===== config.mk =====
export PLATFORM = ihp-sg13g2
export DESIGN_NAME = multicycle_control_unit
export DESIGN_NICKNAME = d
export VERILOG_FILES = /design/src/rtl/multicycle_control_unit.sv
export SDC_FILE = /design/constraint.sdc
export NUM_CORES = 1
export LEC_CHECK = 0
export BUFFER_PORTS_ARGS = -buffer_cell sg13g2_buf_2
export CAP_MARGIN = 20
export CORE_AREA = 35 35 98 101
export CTS_CLUSTER_SIZE = 4
export DETAILED_ROUTE_END_ITERATION = 6
export DIE_AREA = 0 0 133 136
export PLACE_DENSITY = 0.8
export SLEW_MARGIN = 20
export SYNTH_ARGS = -nofsm -noshare
export SYNTH_HDL_FRONTEND = slang
export SYNTH_SLANG_ARGS = --single-unit

===== constraint.sdc =====
create_clock -name clk -period 2.7 [get_ports clk]
set_input_delay 0 -clock clk [delete_from_list [all_inputs] [get_ports clk]]
set_output_delay 0 -clock clk [all_outputs]
set_load 0.02 [all_outputs]

===== src/rtl/multicycle_control_unit.sv =====
// Multicycle RV32I control FSM: fetch/decode/execute/memory/writeback sequencing
// with memory-ready stalls, bus timeout and illegal-instruction trap. Macro: MCU_BRANCH_EXT_EN.
module multicycle_control_unit #(
    parameter int unsigned ULA_CTRL_W   = 3,
    parameter int unsigned WAIT_TIMEOUT = 16
) (
    input  logic                  clk,
    input  logic                  rst_n,
    input  logic [6:0]            OP,
    input  logic [2:0]            Funct3,
    input  logic [6:0]            Funct7,
    input  logic                  Zero,
    input  logic                  Lt,
    input  logic                  MemReady,
    output logic                  PCWrite,
    output logic                  IRWrite,
    output logic                  RegWrite,
    output logic                  MemWrite,
    output logic                  AdrSrc,
    output logic [1:0]            ULASrcA,
    output logic [1:0]            ULASrcB,
    output logic [2:0]            ImmSrc,
    output logic [1:0]            ResultSrc,
    output logic [ULA_CTRL_W-1:0] ULAControl,
    output logic                  Illegal,
    output logic                  BusErr
);

    localparam int unsigned CNT_W = (WAIT_TIMEOUT == 0) ? 1 : $clog2(WAIT_TIMEOUT + 1);
    localparam logic [CNT_W-1:0] CNT_LAST = (WAIT_TIMEOUT == 0) ? '0 : CNT_W'(WAIT_TIMEOUT - 1);

    localparam logic [6:0] OP_LOAD  = 7'b0000011;
    localparam logic [6:0] OP_STORE = 7'b0100011;
    localparam logic [6:0] OP_R     = 7'b0110011;
    localparam logic [6:0] OP_I     = 7'b0010011;
    localparam logic [6:0] OP_BR    = 7'b1100011;
    localparam logic [6:0] OP_JAL   = 7'b1101111;

    typedef enum logic [3:0] {
        FETCH, DECODE, MEMADR, MEMREAD, MEMWB, MEMWRITE,
        EXECR, EXECI, ALUWB, BRANCH, JAL, ERROR
    } state_e;

    state_e           state_q, state_d;
    logic [CNT_W-1:0] wait_cnt_q, wait_cnt_d;
    logic             illegal_q, illegal_d;
    logic             bus_err_q, bus_err_d;

    logic             dec_legal, alu_f3_ok, br_taken, waiting;
    logic [2:0]       alu_i, alu_r, ula_ctrl;
    logic             pc_write, ir_write, reg_write, mem_write;

    always_ff @(posedge clk or negedge rst_n) begin
        if (!rst_n) begin
            state_q    <= FETCH;
            wait_cnt_q <= '0;
            illegal_q  <= 1'b0;
            bus_err_q  <= 1'b0;
        end else begin
            state_q    <= state_d;
            wait_cnt_q <= wait_cnt_d;
            illegal_q  <= illegal_d;
            bus_err_q  <= bus_err_d;
        end
    end

    // Instruction legality and ULA operation decode from the IR fields.
    always_comb begin
        alu_f3_ok = (Funct3 == 3'b000) || (Funct3 == 3'b111) ||
                    (Funct3 == 3'b110) || (Funct3 == 3'b010);
        unique case (Funct3)
            3'b111:  alu_i = 3'b010;
            3'b110:  alu_i = 3'b011;
            3'b010:  alu_i = 3'b101;
            default: alu_i = 3'b000;
        endcase
        alu_r = ((Funct3 == 3'b000) && (Funct7 == 7'b0100000)) ? 3'b001 : alu_i;
        unique case (OP)
            OP_LOAD, OP_STORE: dec_legal = (Funct3 == 3'b000) || (Funct3 == 3'b010);
            OP_R:    dec_legal = ((Funct7 == 7'b0000000) && alu_f3_ok) ||
                                 ((Funct7 == 7'b0100000) && (Funct3 == 3'b000));
            OP_I:    dec_legal = alu_f3_ok;
`ifdef MCU_BRANCH_EXT_EN
            OP_BR:   dec_legal = (Funct3 == 3'b000) || (Funct3 == 3'b001) ||
                                 (Funct3 == 3'b100) || (Funct3 == 3'b101);
`else
            OP_BR:   dec_legal = (Funct3 == 3'b000);
`endif
            OP_JAL:  dec_legal = 1'b1;
            default: dec_legal = 1'b0;
        endcase
    end

    // Branch condition evaluated from the ULA flags.
`ifdef MCU_BRANCH_EXT_EN
    always_comb begin
        unique case (Funct3)
            3'b001:  br_taken = !Zero;
            3'b100:  br_taken = Lt;
            3'b101:  br_taken = !Lt;
            default: br_taken = Zero;
        endcase
    end
`else
    logic unused_lt;
    assign unused_lt = Lt;
    assign br_taken  = Zero;
`endif

    always_comb begin
        state_d   = state_q;
        illegal_d = illegal_q;
        bus_err_d = bus_err_q;
        pc_write  = 1'b0;
        ir_write  = 1'b0;
        reg_write = 1'b0;
        mem_write = 1'b0;
        AdrSrc    = 1'b0;
        ULASrcA   = 2'b00;
        ULASrcB   = 2'b00;
        ImmSrc    = 3'b000;
        ResultSrc = 2'b00;
        ula_ctrl  = 3'b000;
        waiting   = 1'b0;
        unique case (state_q)
            FETCH: begin
                ULASrcB   = 2'b10;
                ResultSrc = 2'b10;
                ir_write  = MemReady;
                pc_write  = MemReady;
                waiting   = 1'b1;
                if (MemReady) state_d = DECODE;
            end
            DECODE: begin
                ULASrcA = 2'b01;
                ULASrcB = 2'b01;
                ImmSrc  = (OP == OP_JAL) ? 3'b011 : 3'b010;
                if (!dec_legal) begin
                    state_d   = ERROR;
                    illegal_d = 1'b1;
                end else begin
                    unique case (OP)
                        OP_LOAD, OP_STORE: state_d = MEMADR;
                        OP_R:              state_d = EXECR;
                        OP_I:              state_d = EXECI;
                        OP_BR:             state_d = BRANCH;
                        default:           state_d = JAL;
                    endcase
                end
            end
            MEMADR: begin
                ULASrcA = 2'b10;
                ULASrcB = 2'b01;
                ImmSrc  = (OP == OP_LOAD) ? 3'b000 : 3'b001;
                state_d = (OP == OP_LOAD) ? MEMREAD : MEMWRITE;
            end
            MEMREAD: begin
                AdrSrc  = 1'b1;
                waiting = 1'b1;
                if (MemReady) state_d = MEMWB;
            end
            MEMWB: begin
                ResultSrc = 2'b01;
                reg_write = 1'b1;
                state_d   = FETCH;
            end
            MEMWRITE: begin
                AdrSrc    = 1'b1;
                mem_write = 1'b1;
                waiting   = 1'b1;
                if (MemReady) state_d = FETCH;
            end
            EXECR: begin
                ULASrcA  = 2'b10;
                ula_ctrl = alu_r;
                state_d  = ALUWB;
            end
            EXECI: begin
                ULASrcA  = 2'b10;
                ULASrcB  = 2'b01;
                ula_ctrl = alu_i;
                state_d  = ALUWB;
            end
            ALUWB: begin
                reg_write = 1'b1;
                state_d   = FETCH;
            end
            BRANCH: begin
                ULASrcA  = 2'b10;
                ula_ctrl = 3'b001;
                pc_write = br_taken;
                state_d  = FETCH;
            end
            JAL: begin
                ULASrcA  = 2'b01;
                ULASrcB  = 2'b10;
                pc_write = 1'b1;
                state_d  = ALUWB;
            end
            default: state_d = ERROR;
        endcase
        // A ready on the final allowed cycle still completes the access.
        if (waiting && !MemReady && (WAIT_TIMEOUT != 0) && (wait_cnt_q == CNT_LAST)) begin
            state_d   = ERROR;
            bus_err_d = 1'b1;
        end
        wait_cnt_d = (waiting && !MemReady && (state_d == state_q)) ? wait_cnt_q + CNT_W'(1) : '0;
    end

    // Enables are held off for the whole reset window, including the FETCH ready path.
    assign PCWrite    = pc_write  & rst_n;
    assign IRWrite    = ir_write  & rst_n;
    assign RegWrite   = reg_write & rst_n;
    assign MemWrite   = mem_write & rst_n;
    assign ULAControl = ULA_CTRL_W'(ula_ctrl);
    assign Illegal    = illegal_q;
    assign BusErr     = bus_err_q;

endmodule


==> insert_results.sql, run 1 <==
INSERT INTO impl_metrics (metric_group, metric, value, unit) VALUES
('outcome', 'outcome', 'complete, no violations', ''),
('timing', 'post-route-period-util', '48.0', '%'),
('clocking', 'clock_latency', '160', 'ps'),
('final_layout', 'fin_util', '55.5', '%'),
('place', 'dpl.hpwl', '4.11', 'mm'),
('floorplan', 'placeableCoreArea', '3800', 'µm²'),
('clocking', 'cts-root-buf', 'sg13g2_buf_2', ''),
('route', 'routed_via_density', '6.21', ''),
('power', 'ir_drop', '2.45', 'mV'),
('clocking', 'cts_htree_levels', '1', ''),
('place', 'place.gp.congestion', '0.509', ''),
('setup_path', 'reg2reg_to', 'state_q[3]$_DFF_PN0_', ''),
('timing', 'report.final.slew_viol_count', '0', ''),
('final_layout', 'n_antenna_cell', '0', ''),
('place', 'buffer_ports.inserted', '38', ''),
('job', 'timing.max_cap.violations', '0', ''),
('floorplan', 'chipWidth', '133', 'µm'),
('logic_synthesis', 'syn-num-nets', '161', ''),
('route', 'dr_total_vias', '1124', ''),
('timing', 'final-hold-violation-count', '0', ''),
('floorplan', 'start_util', '46.1', '%'),
('setup_path', 'highest_fanout_seen_on_the_critical_path', '7', ''),
('setup_path', 'critical_path_arrival', '1350', 'ps'),
('final_layout', 'synth_to_layout_area_growth', '20.4', '%'),
('clocking', 'cts-resized-gates', '0', ''),
('power', 'post-layout-total-power', '0.827', 'mW'),
('timing', 'setup_viol', '0', ''),
('route', 'wl_per_cell', '26.1', 'µm'),
('grt', 'overflow_left_after_global_routing', '0', ''),
('setup_path', 'worstPathRequired', '2760', 'ps'),
('final_layout', 'footprint_of_the_multi_input_gates', '1100', 'µm²'),
('clocking', 'tritoncts_buffers', '3', ''),
('power', 'power_density', '392', 'nW/µm²'),
('clocking', 'post-cts-setup-buffer-count', '0', ''),
('floorplan', 'area_of_the_die', '18100', 'µm²'),
('logic_synthesis', 'postSynth.topFlopCell', 'sg13g2_dfrbpq_1', ''),
('clocking', 'clkSlewWorstSetupHoldPaths', '70', 'ps'),
('logic_synthesis', 'synthesis.instances', '139', ''),
('logic_synthesis', 'synth.cell_area', '1750', 'µm²'),
('power', 'leakage', '114', 'nW'),
('clocking', 'cts_num_sinks', '11', ''),
('final_layout', 'post_route_cells_drive_above_1_share', '26.5', '%'),
('timing', 'tightest_slew', '307', 'ps'),
('timing', 'final_hold_slack', '42.9', 'ps'),
('timing', 'finalSetupTns', '0', 'ps'),
('place', 'dp_slack', '1410', 'ps'),
('final_layout', 'final_common_cell', 'sg13g2_buf_2', ''),
('timing', 'final.min_clock_period', '1300', 'ps'),
('floorplan', 'rows', '16', ''),
('logic_synthesis', 'yosysSeqAreaShare', '30.7', '%'),
('route', 'routed_wl', '4.72', 'mm'),
('logic_synthesis', 'synth_seq_cells', '11', ''),
('logic_synthesis', 'synth_largest_type_area_fraction', '30.7', '%'),
('floorplan', 'well_tap_count', '0', ''),
('route', 'drt_pass1_iterations', '4', ''),
('final_layout', 'fill_cells', '229', ''),
('worst_hold_path', 'min-delay-path-class', 'in -> async', ''),
('route', 'drt_iter0_drc', '95', ''),
('timing', 'slew_headroom', '87.7', '%'),
('logic_synthesis', 'unique_masters_post_synth', '32', ''),
('route', 'antenna_violating_nets_post_route', '0', ''),
('logic_synthesis', 'yosys_warnings', '1', ''),
('setup_path', 'ff2ff_path_depth', '6', ''),
('clocking', 'cts_hold_buffers', '0', ''),
('place', 'placed_cells', '177', ''),
('final_layout', 'most-common-layout-cells', 'sg13g2_buf_2, sg13g2_nor2_1, sg13g2_o21ai_1, sg13g2_nor3_1, sg13g2_nand2_1', ''),
('timing', 'postLayoutSetupSlackWorst', '1400', 'ps'),
('final_layout', 'num-nets-final', '204', ''),
('setup_path', 'capturing_element_type_of_the_critical_path', 'flop', ''),
('clocking', 'tritoncts', 'done', ''),
('timing', 'rsz0062_at_grt', 'false', '');
[cell families (layout without fill, tap and decap cells)]
family,count (synthesis),after routing,synth area share [%]
xor+xnor,5,5,4.14
compound gates,28,28,16.6
mux,1,1,1.04
flops,11,11,30.7
buf+inv,14,56,6.21
simple gates,79,79,40.9
other cells,1,1,0.414
[Yosys cell counts (3+ instances only)]
master / n
sg13g2_nor2_1: 22
sg13g2_nand2_1: 12
sg13g2_nor3_1: 12
sg13g2_o21ai_1: 12
sg13g2_dfrbpq_1: 11
sg13g2_inv_1: 7
sg13g2_a21oi_1: 6
sg13g2_nand3_1: 6
sg13g2_or2_1: 6
sg13g2_a21o_1: 4
sg13g2_buf_1: 4
sg13g2_a22oi_1: 3
sg13g2_nand4_1: 3
sg13g2_nor2b_2: 3
sg13g2_or4_1: 3
sg13g2_xor2_1: 3
[per-layer routing]
layer   routed length [µm]  part of all wire (%)  GRT usage [%]
Metal5                   0                     0              0
Metal4                 126                   2.7              0
Metal3                1960                    42           5.00
Metal2                2630                    56           9.63
[power by group]
group / switching, mW / internal (mW)
logic: 0.287 / 0.179
registers: 0.0326 / 0.271
clock network: 0.0340 / 0.0233
total: 0.354 / 0.473
[registers in the layout, summed over array words and instances, names as in the netlist]
register and cells:
BusErr 1, Illegal 1, state_q 4, wait_cnt_q 5
[worst max path at each step]
stage | start | endpoint | slack (ps) | depth (start not counted)
floorplan | state_q[3]$_DFF_PN0_ | Illegal$_DFFE_PN0P_ | 1720 | 6
global placement | state_q[1]$_DFF_PN0_ | state_q[3]$_DFF_PN0_ | 1440 | 6
detailed placement | state_q[1]$_DFF_PN0_ | state_q[3]$_DFF_PN0_ | 1410 | 6
CTS | state_q[1]$_DFF_PN0_ | state_q[3]$_DFF_PN0_ | 1390 | 6
global route | state_q[1]$_DFF_PN0_ | state_q[3]$_DFF_PN0_ | 1310 | 6
finish | state_q[1]$_DFF_PN0_ | state_q[3]$_DFF_PN0_ | 1400 | 6
[cell type report]
class | instances | share of cell area [%]
Multi-Input combinational cell | 113 | 52.0
Inverter | 7 | 1.81
Tie cell | 1 | 0.344
Sequential cell | 11 | 25.5
Clock buffer | 3 | 1.29
Clock inverter | 1 | 0.258
Timing Repair Buffer | 45 | 18.7
[critical path, cell delays in order, from the launching register on]
cell and delay (ps):
sg13g2_dfrbpq_1 250, sg13g2_buf_1 160, sg13g2_nor2b_2 190, sg13g2_nor3_2 60, sg13g2_o21ai_1 270, sg13g2_nor2b_2 100
sg13g2_or3_1 160
Power figures use the tool's default switching activity.
==> inputs of run 2 (changes only) <==
- clock period: 2.7 -> 1.2 ns (I/O delays scaled with it)
==> run 2 against run 1 <==
Hold slack worse by 2.6 ps; non-clock buffer count up 3; global-route usage up 0.12 points; clock skew up 5.3 ps; count of clock-buffer cells in the layout unchanged; sequential share of layout area down 0.16 points; largest power group unchanged; highest routed layer unchanged.
==> insert_results.sql, run 2 (same netlist as run 1, synthesis figures left out) <==
INSERT INTO impl_metrics (metric_group, metric, value, unit) VALUES
('outcome', 'outcome', 'complete, no violations', ''),
('setup_path', 'worstPathRequired', '1200', 'ps'),
('route', 'drt_pass1_iterations', '4', ''),
('timing', 'slew_headroom', '91.5', '%'),
('route', 'drt_iter0_drc', '86', ''),
('place', 'placed_cells', '179', ''),
('place', 'place.gp.congestion', '0.507', ''),
('timing', 'setup_viol', '0', ''),
('final_layout', 'fin_util', '56.4', '%'),
('grt', 'antenna_violations_before_repair', '0', ''),
('route', 'routed_wl', '4.98', 'mm'),
('timing', 'final.min_clock_period', '1110', 'ps'),
('timing', 'finalClockSkew', '8.27', 'ps'),
('clocking', 'tritoncts_buffers', '3', ''),
('route', 'dr_total_vias', '1136', ''),
('job', 'timing.max_cap.violations', '0', ''),
('final_layout', 'biggestRegsByFlops', 'wait_cnt_q x5, state_q x4', ''),
('setup_path', 'worst-setup-path-type', 'reg -> out', ''),
('timing', 'fmax', '905', 'MHz'),
('floorplan', 'well_tap_count', '0', ''),
('route', 'antenna_violating_nets_post_route', '0', ''),
('grt', 'grtUsagemetal4', '0', '%'),
('route', 'routed_via_density', '6.17', ''),
('place', 'dp_slack', '124', 'ps'),
('setup_path', 'critical_path_arrival', '1110', 'ps'),
('clocking', 'clkSlewWorstSetupHoldPaths', '70', 'ps'),
('floorplan', 'die_h', '136', 'µm'),
('power', 'combinational_group_share_of_total_power', '56.1', '%'),
('timing', 'tightest_slew', '213', 'ps'),
('final_layout', 'post_route_cells_drive_above_1_share', '29.9', '%'),
('grt', 'overflow_left_after_global_routing', '0', ''),
('grt', 'globalRoute.busiestLayer', 'Metal2', ''),
('final_layout', 'final_common_cell', 'sg13g2_buf_2', ''),
('power', 'switchingPower', '0.823', 'mW'),
('floorplan', 'start_util', '46.1', '%'),
('power', 'power_density', '895', 'nW/µm²'),
('power', 'portion_of_total_power_attributed_to_sequential_cells', '37.4', '%'),
('setup_path', 'capturing_element_type_of_the_critical_path', 'primary output', ''),
('clocking', 'cts_htree_levels', '1', ''),
('timing', 'fanout_violations', '0', ''),
('clocking', 'cts-root-buf', 'sg13g2_buf_2', ''),
('route', 'drc_errors', '0', ''),
('floorplan', 'chipWidth', '133', 'µm'),
('clocking', 'cts_num_sinks', '11', ''),
('clocking', 'tritoncts', 'done', ''),
('setup_path', 'highest_fanout_seen_on_the_critical_path', '8', ''),
('floorplan', 'rows', '16', ''),
('place', 'buffer_ports.inserted', '38', ''),
('power', 'power.clock.fraction', '6.6', '%'),
('timing', 'final-hold-violation-count', '0', ''),
('grt', 'grt.metal3_usage', '4.92', '%'),
('grt', 'maximum_number_of_pins_on_one_net_before_global_route_repair', '9', ''),
('timing', 'finalSetupTns', '0', 'ps'),
('power', 'ir_drop', '6.62', 'mV'),
('grt', 'grt_first_pass_wirelength', '7.38', 'mm'),
('final_layout', 'fill_cells', '235', ''),
('setup_path', 'cp-start-kind', 'flop', ''),
('power', 'leakage', '111', 'nW'),
('final_layout', 'final_cell_count_no_fill', '184', ''),
('final_layout', 'synth_to_layout_area_growth', '22.4', '%'),
('final_layout', 'num-nets-final', '207', ''),
('floorplan', 'placeableCoreArea', '3800', 'µm²'),
('final_layout', 'most-common-layout-cells', 'sg13g2_buf_2, sg13g2_nor2_1, sg13g2_o21ai_1, sg13g2_nor3_1, sg13g2_nand2_1', ''),
('final_layout', 'largest_register', 'wait_cnt_q', ''),
('route', 'wl_per_cell', '27.1', 'µm'),
('clocking', 'cts.path.max_buffers', '2', ''),
('final_layout', 'n_antenna_cell', '0', ''),
('final_layout', 'largest_register_ff_count', '5', ''),
('grt', 'vias_in_the_first_global_route', '1099', ''),
('power', 'post-layout-total-power', '1.92', 'mW'),
('timing', 'report.final.slew_viol_count', '0', ''),
('power', 'internal-power', '1.10', 'mW'),
('floorplan', 'io-pin-count', '41', ''),
('timing', 'postLayoutSetupSlackWorst', '94.7', 'ps'),
('place', 'dpl.hpwl', '4.29', 'mm'),
('floorplan', 'area_of_the_die', '18100', 'µm²'),
('clocking', 'clock_latency', '170', 'ps'),
('timing', 'rsz0062_at_grt', 'false', ''),
('timing', 'post-route-period-util', '92.1', '%'),
('power', 'p_sw_share', '42.9', '%'),
('grt', 'groute.layer.metal2.usage', '10.3', '%'),
('grt', 'grt_usage', '3.64', '%'),
('worst_hold_path', 'min-delay-path-class', 'in -> async', '');
## run 2: cell types whose count changed in the layout (fill, tap and decap cells not counted)
| cell | before | now |
|---|---|---|
| sg13g2_dfrbpq_1 | 11 | 8 |
| sg13g2_dfrbpq_2 | 0 | 3 |
| sg13g2_buf_2 | 41 | 43 |
| sg13g2_inv_1 | 8 | 6 |
| sg13g2_inv_2 | 0 | 2 |
| sg13g2_buf_1 | 7 | 8 |
## run 2: layer usage
| layer | up-vias | wire (µm) | share of wire [%] |
|---|---|---|---|
| Metal5 | - | 0 | 0 |
| Metal4 | 0 | 139 | 2.8 |
| Metal3 | 38 | 1980 | 40 |
| Metal2 | 521 | 2860 | 57 |
| Metal1 | 577 | - | - |
## run 2: final cells by class
| class | instances | area [µm²] | area share, % |
|---|---|---|---|
| inverters | 7 | 41.7 | 1.95 |
| repair buffers | 48 | 421 | 19.6 |
| multi-input cells | 113 | 1100 | 51.2 |
| clock buffers | 3 | 27.2 | 1.27 |
| tie cells | 1 | 7.26 | 0.338 |
| clock inverters | 1 | 5.44 | 0.254 |
| flip-flops and latches | 11 | 544 | 25.4 |
## run 2: what timing repair did
item	4_1_cts	5_1_grt
hold buffers	0	0
resized for setup	0	7
endpoints found under the hold margin	0	0
setup buffers	0	1
endpoints found under the setup margin	0	5
## run 2: path summary, 6_finish.rpt
check / to / startpoint / depth (start not counted) / slack (ps)
setup / recovery: PCWrite / state_q[1]$_DFF_PN0_ / 6 / 90
hold / removal: wait_cnt_q[0]$_DFF_PN0_ / rst_n / 1 / 40
setup reg to reg: state_q[3]$_DFF_PN0_ / state_q[1]$_DFF_PN0_ / 6 / 110
hold reg to reg: wait_cnt_q[4]$_DFF_PN0_ / wait_cnt_q[4]$_DFF_PN0_ / 2 / 290
max in group asynchronous: BusErr$_DFFE_PN0P_ / rst_n / 2 / 870
min in group clk: state_q[2]$_DFF_PN0_ / OP[4] / 3 / 70
## run 2: power by group through the flow
stage / clock (mW) / combinational (mW) / sequential, mW
after global routing: 0.142 / 1.18 / 0.724
after detailed placement: 0 / 1.06 / 0.713
after floorplan: 0 / 0.757 / 0.664
after CTS: 0.127 / 1.06 / 0.704
after global placement: 0 / 1.03 / 0.704
final: 0.126 / 1.08 / 0.717
## run 2: metrics by stage
step | instance area (µm²) | hold slack [ps]
floorplan | 1750 | 89.0
global placement | 2090 | 216
detailed placement | 2090 | 215
CTS | 2120 | 39.6
global route | 2140 | 40.4
finish | 2140 | 40.3
## run 2: critical path, cell delays in order, from the launching register on
cell             delay [ps]
sg13g2_dfrbpq_1         250
sg13g2_buf_2            140
sg13g2_nor2b_2          120
sg13g2_a21o_1           140
sg13g2_a22oi_1           60
sg13g2_nor3_1           100
sg13g2_buf_2            130
==> inputs of run 3 (changes only) <==
- BUFFER_PORTS_ARGS: -buffer_cell sg13g2_buf_2 -> not set
- DONT_BUFFER_PORTS: not set -> 1
- GPL_TIMING_DRIVEN: not set -> 0
- PLACE_DENSITY: 0.8 -> 0.67
==> run 3 against run 2 <==
Cell count fell by 17%; maximum frequency shrank 4.7%; core utilization shrank 5.5 points; highest routed layer unchanged; flip-flop and latch count is the same; die area unchanged; critical path type is now reg -> reg; largest cell class unchanged; non-clock buffer count down 31; sequential share of layout area grew 2.6 points; power is 1.4% lower; global-route usage about the same; combinational power is essentially flat.
==> insert_results.sql, run 3 (same netlist as run 1, synthesis figures left out) <==
INSERT INTO impl_metrics (metric_group, metric, value, unit) VALUES
('final_layout', 'fill_cells', '230', ''),
('floorplan', 'chipWidth', '133', 'µm'),
('timing', 'final-hold-violation-count', '0', ''),
('clocking', 'tritoncts', 'done', ''),
('clocking', 'cts.path.max_buffers', '2', ''),
('floorplan', 'io-pin-count', '41', ''),
('route', 'wl_per_cell', '32.6', 'µm'),
('setup_path', 'worstPathRequired', '1270', 'ps'),
('floorplan', 'area_of_the_die', '18100', 'µm²'),
('setup_path', 'biggest_cell_delay_along_the_critical_path', '220', 'ps'),
('clocking', 'clkSlewWorstSetupHoldPaths', '70', 'ps'),
('timing', 'fmax', '862', 'MHz'),
('place', 'dpl.hpwl', '4.04', 'mm'),
('floorplan', 'rows', '16', ''),
('route', 'dr_total_vias', '1065', ''),
('outcome', 'outcome', 'complete, no violations', ''),
('floorplan', 'well_tap_count', '0', ''),
('final_layout', 'largest_register_ff_count', '5', ''),
('timing', 'fanout_violations', '0', ''),
('final_layout', 'final_common_cell', 'sg13g2_nor2_1', ''),
('setup_path', 'sum_of_buffers_and_inverters_on_the_critical_path', '2', ''),
('power', 'ir_drop', '6.38', 'mV'),
('power', 'power_density', '978', 'nW/µm²'),
('floorplan', 'start_util', '46.1', '%'),
('job', 'timing.max_cap.violations', '0', ''),
('final_layout', 'final_cell_count_no_fill', '153', ''),
('timing', 'post-route-period-util', '96.7', '%'),
('grt', 'vias_in_the_first_global_route', '1069', ''),
('setup_path', 'highest_fanout_seen_on_the_critical_path', '8', ''),
('power', 'leakage', '124', 'nW'),
('final_layout', 'largest_register', 'wait_cnt_q', ''),
('clocking', 'clock_latency', '170', 'ps'),
('clocking', 'cts_htree_levels', '1', ''),
('final_layout', 'num-nets-final', '176', ''),
('worst_hold_path', 'min-delay-path-class', 'in -> reg', ''),
('place', 'placed_cells', '143', ''),
('route', 'routed_via_density', '6.96', ''),
('final_layout', 'n_antenna_cell', '0', ''),
('timing', 'slew_headroom', '86.3', '%'),
('place', 'buffer_ports.inserted', '0', ''),
('final_layout', 'most-common-layout-cells', 'sg13g2_nor2_1, sg13g2_o21ai_1, sg13g2_buf_2, sg13g2_nand2_1, sg13g2_dfrbpq_1', ''),
('place', 'place.gp.congestion', '0.526', ''),
('grt', 'overflow_left_after_global_routing', '0', ''),
('timing', 'report.final.slew_viol_count', '0', ''),
('setup_path', 'path_cells', 'buf_2, buf_2, or4_1, o21ai_1, a221oi_1, o21ai_1, a21o_1', ''),
('final_layout', 'post_route_cells_drive_above_1_share', '18.3', '%'),
('clocking', 'cts_num_sinks', '11', ''),
('setup_path', 'capturing_element_type_of_the_critical_path', 'flop', ''),
('setup_path', 'cp-start-kind', 'flop', ''),
('route', 'drt_pass1_iterations', '4', ''),
('setup_path', 'critical_path_arrival', '1230', 'ps'),
('setup_path', 'timing.critical_path.slowest_stage_cell', 'sg13g2_dfrbpq_2', ''),
('final_layout', 'synth_to_layout_area_growth', '10.5', '%'),
('clocking', 'tritoncts_buffers', '3', ''),
('timing', 'finalClockSkew', '10.2', 'ps'),
('route', 'drc_errors', '0', ''),
('timing', 'setup_viol', '0', ''),
('timing', 'final_hold_slack', '11.6', 'ps'),
('grt', 'grt_usage', '3.66', '%'),
('timing', 'final.min_clock_period', '1160', 'ps'),
('setup_path', 'worst-setup-path-type', 'reg -> reg', ''),
('grt', 'grt_first_pass_wirelength', '7.23', 'mm'),
('floorplan', 'placeableCoreArea', '3800', 'µm²'),
('clocking', 'cts-root-buf', 'sg13g2_buf_2', ''),
('route', 'drt_iter0_drc', '68', ''),
('timing', 'tightest_slew', '344', 'ps'),
('grt', 'maximum_number_of_pins_on_one_net_before_global_route_repair', '12', ''),
('setup_path', 'critical-path-top-delay-family', 'compound AO/OA/AOI/OAI gates', ''),
('final_layout', 'biggestRegsByFlops', 'wait_cnt_q x5, state_q x4', ''),
('floorplan', 'die_h', '136', 'µm'),
('route', 'antenna_violating_nets_post_route', '0', ''),
('grt', 'antenna_violations_before_repair', '0', ''),
('route', 'routed_wl', '4.99', 'mm');
## run 3: what timing repair did
item                       CTS  global route
hold buffers                 2             0
setup buffers                1             2
resized for setup            5             9
pin swaps                    2             4
hold endpoints to repair    12             0
setup endpoints to repair    7            10
## run 3: per-layer routing
metal | track usage (%) | vias to the layer above | routed length, µm
Metal1 | - | 515 | -
Metal2 | 9.38 | 516 | 2690
Metal3 | 5.69 | 34 | 2160
Metal4 | 0 | 0 | 149
Metal5 | 0 | - | 0
## run 3: power by group
group / switching, mW / internal [mW]
Sequential: 0.0629 / 0.616
Clock: 0.0786 / 0.0526
Combinational: 0.695 / 0.389
Total: 0.836 / 1.06
## run 3: per-stage QoR
step | TNS, ps | power [mW] | util [%] | setup slack, ps | cell area [µm²]
6_report | 0 | 1.89 | 50.9 | 39.9 | 1940
5_1_grt | -10.5 | 2.01 | 50.9 | -10.5 | 1940
4_1_cts | 0 | 1.84 | 49.3 | 0.261 | 1880
3_5_place_dp | -133 | 1.67 | 46.9 | -51.5 | 1780
3_3_place_gp | -50.5 | 1.62 | 46.1 | -23.3 | 1750
2_1_floorplan | 0 | 1.42 | - | 217 | 1750
## run 3: worst min-delay path, stage by stage
cell and delay, ps:
sg13g2_a21oi_2 40, sg13g2_nand4_1 50, sg13g2_a21oi_1 60
## run 3: area by class of cell
type / instances / area [µm²] / share of cell area [%]
plain buffers: 7 / 72.6 / 3.75
flip-flops and latches: 11 / 543 / 28.0
tie cells: 1 / 7.26 / 0.375
inverters: 7 / 38.1 / 1.97
clock buffers: 3 / 27.2 / 1.41
repair buffers: 10 / 99.8 / 5.15
multi-input cells: 113 / 1140 / 59.0
clock inverters: 1 / 5.44 / 0.281
## run 3: final timing paths
path / end / slack, ps / from / depth (start not counted)
max in group asynchronous: BusErr$_DFFE_PN0P_ / 500 / rst_n / 2
min: state_q[2]$_DFF_PN0_ / 10 / OP[5] / 3
max reg2reg: state_q[0]$_DFF_PN0_ / 40 / state_q[0]$_DFF_PN0_ / 7
max: state_q[0]$_DFF_PN0_ / 40 / state_q[0]$_DFF_PN0_ / 7
min reg2reg: wait_cnt_q[4]$_DFF_PN0_ / 310 / wait_cnt_q[4]$_DFF_PN0_ / 2
min in group asynchronous: wait_cnt_q[3]$_DFF_PN0_ / 360 / rst_n / 1
